--- src/rtl/cpu_control_fsm.sv ---
// ---------------------------------------------------------------------------
// cpu_control_fsm
//
// Multi-cycle control unit for the 16-bit CPU datapath. Each instruction
// passes through FETCH / DECODE / EXEC / MEM / WB as its opcode requires.
// Every datapath write enable and mux select is decoded from the current
// state and the IR opcode (Moore style). Opcode F parks the unit in HALT.
//
// Ports:
//   clk          system clock, rising edge
//   reset        asynchronous active-low reset (0 = in reset)
//   en           global enable; 0 freezes state and masks all write enables
//   opcode       IR[15:12], stable from DECODE through WB
//   zero         ALU zero flag, used by BEQ in EXEC
//   ir_we        load IR from instruction memory
//   pc_we        load PC
//   pc_src       0 = PC+1, 1 = PC+sext(imm) (branch), 2 = IR[7:0] (jump)
//   alu_src_imm  ALU B operand: 0 = rt, 1 = sext(imm6)
//   alu_op       0 ADD, 1 SUB, 2 AND, 3 OR, 4 XOR, 5 SLT
//   dmem_we      data memory write
//   wb_sel       register write data: 0 = ALU, 1 = data memory
//   rf_we        register file write
//   retire       pulse on the last cycle of each completed instruction
//   halted       high while in HALT
//   state        current state code (debug)
//   illegal      (CTRL_ILLEGAL_TRAP_EN only) sticky undefined-opcode flag
//
// Build option:
//   CTRL_ILLEGAL_TRAP_EN - undefined opcodes trap to HALT and set `illegal`
//                          instead of executing as a NOP.
// ---------------------------------------------------------------------------
module cpu_control_fsm #(
  parameter int OPW    = 4,
  parameter int ALUOPW = 3
) (
  input  logic              clk,
  input  logic              reset,
  input  logic              en,
  input  logic [OPW-1:0]    opcode,
  input  logic              zero,
  output logic              ir_we,
  output logic              pc_we,
  output logic [1:0]        pc_src,
  output logic              alu_src_imm,
  output logic [ALUOPW-1:0] alu_op,
  output logic              dmem_we,
  output logic              wb_sel,
  output logic              rf_we,
  output logic              retire,
  output logic              halted,
  output logic [2:0]        state
`ifdef CTRL_ILLEGAL_TRAP_EN
  ,
  output logic              illegal
`endif
);

  typedef enum logic [2:0] {
    FETCH  = 3'd0,
    DECODE = 3'd1,
    EXEC   = 3'd2,
    MEM    = 3'd3,
    WB     = 3'd4,
    HALT   = 3'd5
  } state_e;

  localparam logic [OPW-1:0] OP_ADDI = 4'h0;
  localparam logic [OPW-1:0] OP_LW   = 4'h1;
  localparam logic [OPW-1:0] OP_SW   = 4'h2;
  localparam logic [OPW-1:0] OP_BEQ  = 4'h3;
  localparam logic [OPW-1:0] OP_JMP  = 4'h4;
  localparam logic [OPW-1:0] OP_HALT = 4'hF;

  localparam logic [ALUOPW-1:0] ALU_ADD = 3'd0;
  localparam logic [ALUOPW-1:0] ALU_SUB = 3'd1;

  state_e state_q, state_d, next_state;

  // Un-gated enables; en masks them at the output.
  logic ir_we_c, pc_we_c, dmem_we_c, rf_we_c, retire_c, trap_c;

  always_comb begin
    // NOTE: every output of this block gets a default first, so no path
    // through the case statement can leave one unassigned and infer a latch.
    next_state  = state_q;
    ir_we_c     = 1'b0;
    pc_we_c     = 1'b0;
    dmem_we_c   = 1'b0;
    rf_we_c     = 1'b0;
    retire_c    = 1'b0;
    trap_c      = 1'b0;
    pc_src      = 2'd0;
    alu_src_imm = 1'b0;
    alu_op      = ALU_ADD;
    wb_sel      = 1'b0;
    halted      = 1'b0;

    case (state_q)
      FETCH: begin
        ir_we_c    = 1'b1;
        pc_we_c    = 1'b1;
        next_state = DECODE;
      end
      DECODE: begin
        case (opcode)
          OP_JMP: begin
            pc_we_c    = 1'b1;
            pc_src     = 2'd2;
            retire_c   = 1'b1;
            next_state = FETCH;
          end
          OP_HALT: begin
            retire_c   = 1'b1;
            next_state = HALT;
          end
          4'h5, 4'h6, 4'h7, 4'hE: begin
`ifdef CTRL_ILLEGAL_TRAP_EN
            trap_c     = 1'b1;
            next_state = HALT;
`else
            retire_c   = 1'b1;
            next_state = FETCH;
`endif
          end
          default: next_state = EXEC;
        endcase
      end
      EXEC: begin
        if (opcode == OP_ADDI || opcode == OP_LW || opcode == OP_SW) begin
          alu_src_imm = 1'b1;
          next_state  = (opcode == OP_ADDI) ? WB : MEM;
        end else if (opcode == OP_BEQ) begin
          alu_op     = ALU_SUB;
          pc_we_c    = zero;
          pc_src     = 2'd1;
          retire_c   = 1'b1;
          next_state = FETCH;
        end else begin
          // R-type opcodes 8..D map onto ALU ops 0..5 by their low bits.
          alu_op     = ALUOPW'(opcode[2:0]);
          next_state = WB;
        end
      end
      MEM: begin
        if (opcode == OP_SW) begin
          dmem_we_c  = 1'b1;
          retire_c   = 1'b1;
          next_state = FETCH;
        end else begin
          next_state = WB;
        end
      end
      WB: begin
        rf_we_c    = 1'b1;
        wb_sel     = (opcode == OP_LW);
        retire_c   = 1'b1;
        next_state = FETCH;
      end
      HALT: begin
        halted     = 1'b1;
        next_state = HALT;
      end
      default: next_state = FETCH;
    endcase
  end

  assign state_d = en ? next_state : state_q;

  assign ir_we   = en & ir_we_c;
  assign pc_we   = en & pc_we_c;
  assign dmem_we = en & dmem_we_c;
  assign rf_we   = en & rf_we_c;
  assign retire  = en & retire_c;
  assign state   = state_q;

  always_ff @(posedge clk or negedge reset) begin
    // NOTE: sequential state uses non-blocking assignment so every flop
    // samples the pre-edge values regardless of block ordering.
    if (!reset) state_q <= FETCH;
    else        state_q <= state_d;
  end

`ifdef CTRL_ILLEGAL_TRAP_EN
  logic illegal_q, illegal_d;

  assign illegal_d = illegal_q | (en & trap_c);
  assign illegal   = illegal_q;

  always_ff @(posedge clk or negedge reset) begin
    if (!reset) illegal_q <= 1'b0;
    else        illegal_q <= illegal_d;
  end
`else
  logic unused_trap;
  assign unused_trap = trap_c;
`endif

endmodule

--- config.mk ---
export PLATFORM = ihp-sg13g2
export DESIGN_NAME = cpu_control_fsm
export DESIGN_NICKNAME = d
export VERILOG_FILES = /design/src/rtl/cpu_control_fsm.sv
export SDC_FILE = /design/constraint.sdc
export NUM_CORES = 1
export LEC_CHECK = 0
export ABC_AREA = 1
export BUFFER_PORTS_ARGS = -buffer_cell sg13g2_buf_4
export CAP_MARGIN = 10
export CORE_AREA = 18 18 81 84
export CTS_CLUSTER_DIAMETER = 40
export DETAILED_ROUTE_END_ITERATION = 16
export DIE_AREA = 0 0 99 102
export PLACE_DENSITY = 0.39
export RECOVER_POWER = 100
export SLEW_MARGIN = 10
export SYNTH_ARGS = -nofsm -noshare
export SYNTH_HDL_FRONTEND = slang
export SYNTH_SLANG_ARGS = --single-unit
export TNS_END_PERCENT = 30
--- constraint.sdc ---
create_clock -name clk -period 1.61 [get_ports clk]
set_clock_uncertainty 0.2 [all_clocks]
set_input_delay 0.161 -clock clk [delete_from_list [all_inputs] [get_ports clk]]
set_output_delay 0.161 -clock clk [all_outputs]
set_load 0.005 [all_outputs]
; Word level (Yosys, flattened, before mapping)
; Index checks and enable logic that the tools add are counted.
[totals]
elab_cells = 55
reg_bits = 3
inputBits = 8
[op_classes]
n_eq_ne = 14
n_mux = 29
n_reduce_logical = 6
bitwise = 5
[ops]
columns = operator, count
row1 = 2-to-1 mux 3 bit, 7
row2 = == test 4 x 3 -> 1 bit (second input constant), 4
row3 = 2-to-1 mux 1 bit, 16
row4 = one-hot mux 3 bit (5 select lines), 1
row5 = == test 4 x 2 -> 1 bit (second input constant), 2
row6 = == test 4 bit (second input constant), 2
row7 = == test 3 x 2 -> 1 bit (second input constant), 2
row8 = == test 3 bit (second input constant), 2
row9 = one-hot mux 3 bit (2 select lines), 1
row10 = OR reduction 6 bit, 1
row11 = bitwise AND 1 bit, 5
row12 = OR reduction 5 bit, 1
row13 = == test 4 x 1 -> 1 bit (second input constant), 1
row14 = logical NOT 4 bit, 1
row15 = one-hot mux 1 bit (4 select lines), 1
row16 = one-hot mux 2 bit (2 select lines), 1
row17 = == test 3 x 1 -> 1 bit (second input constant), 1
row18 = logical NOT 3 bit, 1
row19 = one-hot mux 1 bit (3 select lines), 1
row20 = logical OR 1 bit, 2
row21 = 2-to-1 mux 2 bit, 1

; Depth between registers and ports, before layout
; Gate-level depths: netlist (run 1).
[depth]
word_depth = 6
ltp_mapped = 7

; Worst setup path before layout (run 1)
; Ideal clock, no wire load.
[synth_timing]
kind = reg2out
start = register state_q[1], in the netlist state[1]
end = output pc_we
arrival_time_ps = 685
slack_ps = 564
path_stages_with_launch = 5
path_buffers = 0
path_cell_list = dfrbpq_1 nand3_1 nor3_2 nand2_1 a21oi_1
[synth_between]
elab_chain_cells = 3
word_cells_on_any_way = 5
[synth_lines]
columns = item, line
row1 = from (decl), 77  ; state_e state_q, state_d, next_state;
row2 = from (signal assigned), 180  ; else state_q <= state_d;
row3 = == test 3 x 2 -> 1 bit (tied with other cells), 98  ; case (state_q)
row4 = one-hot mux 1 bit (3 select lines) (*), 98
row5 = bitwise AND 1 bit (*), 170  ; assign pc_we = en & pc_we_c;
row6 = to (decl), 42  ; output logic pc_we,
; Every way passes the cells marked *; elsewhere a longest branch is shown, timed or not.

; Final worst setup path (run 1)
[layout_timing]
start = register state_q[0], in the netlist state[0]
end = output retire
[layout_between]
elab_chain_cells = 3
word_cells_on_any_way = 6
[layout_lines]
columns = item, line
row1 = == test 3 bit (tied with other cells), 98
row2 = one-hot mux 1 bit (4 select lines) (*), 98
row3 = bitwise AND 1 bit (*), 173  ; assign retire = en & retire_c;
row4 = to (decl), 49  ; output logic retire,
; Marked as above.

==> results.sh, run 1 <==
export IMPL_max_cap_violations=0
export IMPL_cp_data_required_time_ns=1.25
export IMPL_dieArea_mm2=0.0101
export IMPL_status="finished clean"
export IMPL_globalplace_congestion=0.452
export IMPL_clock_latency_ns=0.13
export IMPL_nFillCells=303
export IMPL_cts_root_buf="buf_2"
export IMPL_clock_power_share_pct=19.0
export IMPL_fp_coreArea_mm2=0.00401
export IMPL_nNetsFinal=105
export IMPL_start_util_pct=17.0
export IMPL_hold_viol=0
export IMPL_vias=478
export IMPL_clock_path_buffers=2
export IMPL_power_leakage_nw=185
export IMPL_grt_pass1_vias=510
export IMPL_hpwlAfterDp_mm=1.70
export IMPL_switching_share_pct=31.1
export IMPL_rows=17
export IMPL_first_pass_iters=2
export IMPL_wl_per_cell_um=20.2
export IMPL_path_class="reg -> out"
export IMPL_drtIter0Drc=12
export IMPL_startpoint_type="flip-flop"
export IMPL_placed_area_mm2=0.00102
export IMPL_drtAntennaViolNets=0
export IMPL_comb_power_share_pct=39.5
export IMPL_syn_nets=76
export IMPL_ys_types=17
export IMPL_ys_top_cells_by_area="dfrbpq_1, nand2_1, nor2_1"
export IMPL_grt_total_usage_pct=2.73
export IMPL_peakVddDrop_mv=2.02
export IMPL_dp_slack_ns=0.311
export IMPL_dpl_cell_count=91
export IMPL_rrSetupSlack_ns=0.46
export IMPL_postSynthCellCount=68
export IMPL_cts_num_sinks=3
export IMPL_period_share_pct=87.9
export IMPL_syn_cell_area_um2=682
export IMPL_antenna_found_initial=0
export IMPL_cts_htree_levels=1
export IMPL_grt_overflow=0
export IMPL_syn_area_per_cell_um2=10.0
export IMPL_grt_pass1_wl_mm=3.06
export IMPL_cts_tree="done"
export IMPL_largest_reg_flops=3
export IMPL_n_antenna_cell=0
export IMPL_io_buffers=23
export IMPL_end_kind="primary output"
export IMPL_ys_seq_area_share_pct=21.5
export IMPL_post_route_min_period_ns=1.42
export IMPL_tightest_slew_ns=0.220
export IMPL_taps=0
export IMPL_finalSetupTns_ns=0
export IMPL_hp_class="in -> reg"
export IMPL_drc_errors=0
export IMPL_power_switching_mw=0.101
export IMPL_chipHeight_um=102
export IMPL_fmax_ghz=0.707
export IMPL_setup_violations=0
export IMPL_cts_resized_gates=0
export IMPL_drive_gt1_share_pct=16.7
export IMPL_vias_per_cell=4.98
export IMPL_routed_wirelength_mm=1.94
export IMPL_crit_fanout=6
export IMPL_synth_top_cell_by_area="dfrbpq_1"
export IMPL_pwr_share_seq_pct=41.5
export IMPL_yosys_warnings=1
export IMPL_yosys_register_bits=3
export IMPL_syn_to_final_growth_pct=53.2
export IMPL_drv_fanout=0
export IMPL_cts_buffers=3
export IMPL_power_density_mw_per_mm2=311
export IMPL_clk_pin_slew_ns=0.03
export IMPL_max_slew_margin_pct=91.2
export IMPL_rsz0062_at_grt="false"
export IMPL_die_w_um=99
export IMPL_setup_slack_ns=0.195
export IMPL_stdcell_count=96
export IMPL_synth_top_area_share_pct=21.5
export IMPL_fin_area_mm2=0.00105
export IMPL_finalMaxSlewViolations=0
export IMPL_ioPinCount=24
export IMPL_internal_power_mw=0.224
export IMPL_arrival_ns=1.05
export IMPL_grt_max_degree=9
-- per-layer routing --
layer	track usage (%)	wire, µm	vias to the layer above
Metal5	0	0	-
Metal4	0	0	0
Metal3	3.60	689	0
Metal2	7.76	1250	207
Metal1	-	-	271
-- power groups by stage --
stage / clock (mW) / sequential, mW / combinational (mW)
4_1_cts: 0.0612 / 0.139 / 0.140
3_3_place_gp: 0 / 0.140 / 0.141
6_report: 0.0617 / 0.135 / 0.129
2_1_floorplan: 0 / 0.136 / 0.0661
3_5_place_dp: 0 / 0.139 / 0.139
5_1_grt: 0.0665 / 0.137 / 0.147
-- cells in the mapped netlist --
cell type and n:
nand2_1 17, nor2_1 11, inv_1 8, nor3_1 6, a21oi_1 4, nor2b_1 4
and2_1 3, dfrbpq_1 3, nor2_2 3, inv_4 2, a22oi_1 1, and3_1 1
nand2_2 1, nand3_1 1, nor3_2 1, nor4_1 1, o21ai_1 1
-- placed cells by master (no fill, tap or decap), drive strengths merged --
cell,n
nand2,18
a22oi,1
nor3,7
and3,1
a21oi,4
nand3,1
o21ai,1
and2,3
dfrbpq,3
buf,13
inv,11
nor2b,4
nor4,1
dlygate4sd1,1
dlygate4sd2,12
nor2,14
dlygate4sd3,1
-- repair_timing --
action / 4_1_cts / 5_1_grt
endpoints found under the hold margin: 0 / 1
hold buffers: 0 / 1
setup buffers: 0 / 0
-- per-stage QoR --
step	hold WS [ns]	total power [mW]	util, %
2_1_floorplan	0.0580	0.202	-
3_3_place_gp	0.145	0.281	25.3
3_5_place_dp	0.144	0.278	25.3
4_1_cts	0.00928	0.339	26.2
5_1_grt	0.0663	0.351	26.1
6_report	0.0457	0.325	26.1
-- worst max-delay path, stage by stage (launching register included) --
cell           delay, ns
dfrbpq_1            0.22
inv_1               0.08
nor3_1              0.20
nor2b_1             0.15
nor2_1              0.04
a21oi_1             0.07
dlygate4sd1_1       0.15
-- kinds of logic (layout without fill, tap and decap cells) --
kind of cell,count (synthesis),in the layout,share of synthesized area (%)
buf+inv,10,38,9.57
simple gates,49,49,60.6
compound gates,6,6,8.24
flops,3,3,21.5
-- worst paths after layout --
path,cells past startpoint,start,endpoint
worst min-delay path,3,en,state[0]
max in group asynchronous,2,reset,state[1]
worst min register to register,2,state[0],state[0]
worst max register to register,7,state[0],state[0]
worst max-delay path,6,state[0],retire
min in group asynchronous,2,reset,state[2]
-- final cells by class --
type | count | area, µm² | share of cell area, %
timing repair buffer | 24 | 343 | 32.8
clock buffer | 3 | 27.2 | 2.60
inverter | 10 | 59.9 | 5.73
sequential | 3 | 147 | 14.1
clock inverter | 1 | 5.44 | 0.521
multi-input combinational | 55 | 463 | 44.3
Power figures use the tool's default switching activity.
==> inputs of run 2 (changes only) <==
clock period = 1.35 ns   (was 1.61 ns; I/O delays follow)
==> run 2 against run 1 <==
Against the previous run: critical path depth up 1; clock power up 20%; cell count is 3.1% higher; design area rose by 3.8%; via count up 5.4%; die area stayed put; count of clock-buffer cells in the layout did not move; sequential power increased by 27%; setup slack lost 0.12 ns; register-to-register slack lost 0.29 ns.
==> results.sh, run 2 (same netlist as run 1, synthesis figures left out) <==
export IMPL_finalMaxSlewViolations=0
export IMPL_stdcell_count=99
export IMPL_hold_viol=0
export IMPL_crit_path_top_delay_cell="dfrbpq_2"
export IMPL_grt_total_usage_pct=2.69
export IMPL_fp_coreArea_mm2=0.00401
export IMPL_cts_tree="done"
export IMPL_syn_to_final_growth_pct=59.0
export IMPL_max_cap_violations=0
export IMPL_path_buf_inv=2
export IMPL_drc_errors=0
export IMPL_taps=0
export IMPL_path_cells="inv_4 -> nand2_1 -> nor2_1 -> nor2b_1 -> nor2_1 -> a21oi_1 -> buf_4"
export IMPL_ioPinCount=24
export IMPL_hp_class="in -> reg"
export IMPL_drtAntennaViolNets=0
export IMPL_status="finished clean"
export IMPL_io_buffers=23
export IMPL_start_util_pct=17.0
export IMPL_rows=17
export IMPL_fmax_ghz=0.787
export IMPL_grt_pass1_wl_mm=3.00
export IMPL_setup_slack_ns=0.0786
export IMPL_end_kind="primary output"
export IMPL_arrival_ns=0.94
export IMPL_globalplace_congestion=0.452
export IMPL_clock_latency_ns=0.13
export IMPL_dieArea_mm2=0.0101
export IMPL_cts_root_buf="buf_2"
export IMPL_cp_data_required_time_ns=1.01
export IMPL_grt_overflow=0
export IMPL_max_slew_margin_pct=91.9
export IMPL_period_share_pct=94.2
export IMPL_die_w_um=99
export IMPL_path_delay_family="simple AND/OR/NAND/NOR gates"
export IMPL_drtIter0Drc=26
export IMPL_nNetsFinal=108
export IMPL_drive_gt1_share_pct=31.3
export IMPL_chipHeight_um=102
export IMPL_drv_fanout=0
export IMPL_mostFrequentLayoutCells="buf_4, nand2_1, nor2_1, inv_1, nor3_1"
export IMPL_setup_violations=0
export IMPL_post_route_min_period_ns=1.27
export IMPL_dp_slack_ns=0.154
export IMPL_power_leakage_nw=186
export IMPL_routed_wirelength_mm=1.94
export IMPL_crit_fanout=6
export IMPL_n_antenna_cell=0
export IMPL_antenna_found_initial=0
export IMPL_hpwlAfterDp_mm=1.68
export IMPL_startpoint_type="flip-flop"
export IMPL_fin_area_mm2=0.00109
export IMPL_cts_num_sinks=3
export IMPL_largest_reg_flops=3
export IMPL_cts_htree_levels=1
export IMPL_crit_top_cell="nor2_1"
export IMPL_path_class="reg -> out"
export IMPL_grt_pass1_vias=491
export IMPL_vias_per_cell=5.09
export IMPL_power_density_mw_per_mm2=377
export IMPL_peakVddDrop_mv=1.01
export IMPL_tightest_slew_ns=0.203
export IMPL_dpl_cell_count=92
export IMPL_max_stage_delay_ns=0.22
export IMPL_first_pass_iters=3
export IMPL_grt_max_degree=9
export IMPL_clock_path_buffers=2
export IMPL_vias=504
export IMPL_placed_area_mm2=0.00102
export IMPL_cts_buffers=3
export IMPL_clk_pin_slew_ns=0.03
export IMPL_wl_per_cell_um=19.6
export IMPL_mostFrequentLayoutCell="buf_4"
run 2: changes by cell type in the layout (fill, tap and decap cells not counted), sizes merged:
cell         delta
dlygate4sd2    -12
dlygate4sd1     +2
buf            +13
run 2: worst reg2reg max path: cells and delay by family, from the launching register on:
kind                   cells  stage delay [ns]
AND/OR/NAND/NOR            6             0.43
flip-flops                 1             0.22
buffers and inverters      3             0.22
run 2: final timing paths:
check | startpoint | to | slack (ns) | depth (start not counted)
min in group asynchronous | reset | state[2] | 0.38 | 2
setup / recovery | state[2] | retire | 0.08 | 7
hold / removal | en | state[0] | 0.02 | 3
setup reg to reg | state[2] | state[0] | 0.17 | 9
hold reg to reg | state[0] | state[0] | 0.19 | 2
max in group asynchronous | reset | state[1] | 0.55 | 2
run 2: routing by layer:
metal   up-vias  wire, µm  global-route usage (%)
Metal2      223      1260                    7.90
Metal5        -         0                       0
Metal3        0       682                    3.34
Metal1      281         -                       -
Metal4        0         0                       0
run 2: final cells by class:
class / count / area [µm²]
Multi-Input combinational cell: 55 / 470
Fill cell: 299 / 2920
Timing Repair Buffer: 27 / 365
Clock inverter: 1 / 5.44
Sequential cell: 3 / 152
Inverter: 10 / 65.3
Clock buffer: 3 / 27.2
run 2: where the power goes:
group | total (mW) | internal (mW) | switching [mW]
Combinational | 0.164 | 0.0878 | 0.0757
Sequential | 0.172 | 0.148 | 0.0244
Clock | 0.0739 | 0.0455 | 0.0282
run 2: per-stage QoR:
stage / power [mW] / util, % / setup TNS [ns] / hold slack, ns
final: 0.409 / 27.1 / 0 / 0.0223
after global routing: 0.440 / 27.1 / -0.00119 / 0.0338
after CTS: 0.410 / 26.7 / 0 / 0.0255
after detailed placement: 0.334 / 25.5 / 0 / 0.117
after global placement: 0.337 / 25.5 / 0 / 0.119
after floorplan: 0.241 / - / 0 / 0.0320
run 2: repair_timing:
item / 4_1_cts / 5_1_grt
endpoints found under the hold margin: 3 / 0
setup endpoints to repair: 0 / 3
resized for setup: 0 / 4
hold buffers: 1 / 0
setup buffers: 0 / 2
==> inputs of run 3 (changes only) <==
SETUP_SLACK_MARGIN = 0.3   (was not set)
==> run 3 against run 2 <==
Against the previous run: sequential share of layout area is 1.9 points lower; fmax is 2.2% higher; hold slack better by 0.0037 ns; combinational power is 36% higher; register-to-register slack hardly changed; sequential power is 5% lower; first-iteration DRC count is 27% lower; via count is 6.2% higher; cell count is 16% higher; largest cell class unchanged.
==> results.sh, run 3 (same netlist as run 1, synthesis figures left out) <==
export IMPL_hold_slack_ns=0.0260
export IMPL_clock_power_share_pct=16.3
export IMPL_mostFrequentLayoutCells="buf_4, buf_1, nand2_1, nor2_1, inv_1"
export IMPL_hold_viol=0
export IMPL_largest_reg_flops=3
export IMPL_wl_per_cell_um=18.2
export IMPL_seq_area_um2=151
export IMPL_path_class="reg -> out"
export IMPL_max_slew_margin_pct=93.5
export IMPL_start_util_pct=17.0
export IMPL_grt_pass1_wl_mm=3.18
export IMPL_cts_num_sinks=3
export IMPL_drive_gt1_share_pct=33.0
export IMPL_cts_buffers=3
export IMPL_vias_per_cell=4.65
export IMPL_chipHeight_um=102
export IMPL_antenna_found_initial=0
export IMPL_globalplace_congestion=0.452
export IMPL_finalSetupTns_ns=0
export IMPL_placed_area_mm2=0.00102
export IMPL_ioPinCount=24
export IMPL_hp_class="in -> reg"
export IMPL_power_density_mw_per_mm2=373
export IMPL_switching_share_pct=32.4
export IMPL_fp_coreArea_mm2=0.00401
export IMPL_post_route_min_period_ns=1.24
export IMPL_peakVddDrop_mv=2.82
export IMPL_drv_fanout=0
export IMPL_arrival_ns=0.91
export IMPL_cp_data_required_time_ns=1.01
export IMPL_pwr_share_seq_pct=35.3
export IMPL_cts_root_buf="buf_2"
export IMPL_power_switching_mw=0.150
export IMPL_comb_power_share_pct=48.4
export IMPL_syn_to_final_growth_pct=81.6
export IMPL_max_cap_violations=0
export IMPL_status="finished clean"
export IMPL_clock_latency_ns=0.13
export IMPL_routed_wirelength_mm=2.09
export IMPL_rsz0062_at_grt="true"
export IMPL_dieArea_mm2=0.0101
export IMPL_clock_path_buffers=2
export IMPL_cts_htree_levels=1
export IMPL_reg2reg_depth=9
export IMPL_internal_power_mw=0.312
export IMPL_fmax_ghz=0.804
export IMPL_mostFrequentLayoutCell="buf_4"
export IMPL_multi_input_area_um2=508
export IMPL_grt_overflow=0
export IMPL_drtIter0Drc=19
export IMPL_end_kind="primary output"
export IMPL_drtAntennaViolNets=0
export IMPL_finalMaxSlewViolations=0
export IMPL_startpoint_type="flip-flop"
export IMPL_vias=535
export IMPL_nNetsFinal=124
export IMPL_period_share_pct=92.1
export IMPL_n_antenna_cell=0
export IMPL_fin_area_mm2=0.00124
export IMPL_fin_util_pct=30.9
export IMPL_first_pass_iters=3
export IMPL_grt_max_degree=9
export IMPL_die_w_um=99
export IMPL_drc_errors=0
export IMPL_total_power_mw=0.462
export IMPL_tightest_slew_ns=0.163
export IMPL_io_buffers=23
export IMPL_clk_pin_slew_ns=0.03
export IMPL_hpwlAfterDp_mm=1.68
export IMPL_crit_fanout=4
export IMPL_grt_pass1_vias=543
export IMPL_cts_tree="done"
export IMPL_taps=0
export IMPL_rows=17
export IMPL_power_leakage_nw=178
export IMPL_setup_violations=0
export IMPL_nFillCells=291
export IMPL_grt_total_usage_pct=2.78
export IMPL_hold_depth=3
[run 3: changes by cell type in the layout (fill, tap and decap cells not counted), sizes merged]
cell and delta:
dlygate4sd2 +1, dlygate4sd1 -2, buf +17
[run 3: timing repair]
item | CTS | global route
resized for setup | 5 | 6
hold buffers | 1 | 0
pin swaps | 3 | 6
setup buffers | 11 | 7
endpoints found under the setup margin | 16 | 16
endpoints found under the hold margin | 3 | 0
[run 3: power by group through the flow]
stage                     combinational (mW)  sequential [mW]  clock (mW)
after floorplan                       0.0789            0.163           0
after global placement                 0.170            0.167           0
after detailed placement               0.167            0.167           0
after CTS                              0.203            0.165      0.0751
after global routing                   0.251            0.165      0.0821
final                                  0.223            0.163      0.0754
[run 3: cell type report]
type                    count  area share, %
clock buffers               3           2.20
multi-input cells          55           41.0
flip-flops and latches      3           12.2
clock inverters             1          0.439
inverters                  10           5.27
repair buffers             43           38.9
[run 3: path summary, 6_finish.rpt]
check,from,end,slack [ns]
setup reg to reg,state[2],state[0],0.18
hold / removal,en,state[0],0.03
max in group asynchronous,reset,state[2],0.56
min in group asynchronous,reset,state[1],0.37
setup / recovery,state[2],alu_op[0],0.11
hold reg to reg,state[2],state[2],0.21
[run 3: worst max-delay path: stages (launching register included)]
cell and delay, ns:
dfrbpq_1 0.21, buf_1 0.08, buf_1 0.07, nor3_1 0.16, and3_1 0.15, buf_4 0.09
[run 3: layer usage]
layer   vias to the layer above  wire length, µm  track usage (%)
Metal1                      309                -                -
Metal2                      226             1350             7.90
Metal3                        0              734             3.68
Metal4                        0                0                0
Metal5                        -                0                0
[run 3: through the flow]
stage               worst slack (ns)  instances
floorplan                      0.330         68
global placement               0.163         92
detailed placement             0.154         92
CTS                           0.0933        108
global route                 0.00139        115
finish                         0.106        115
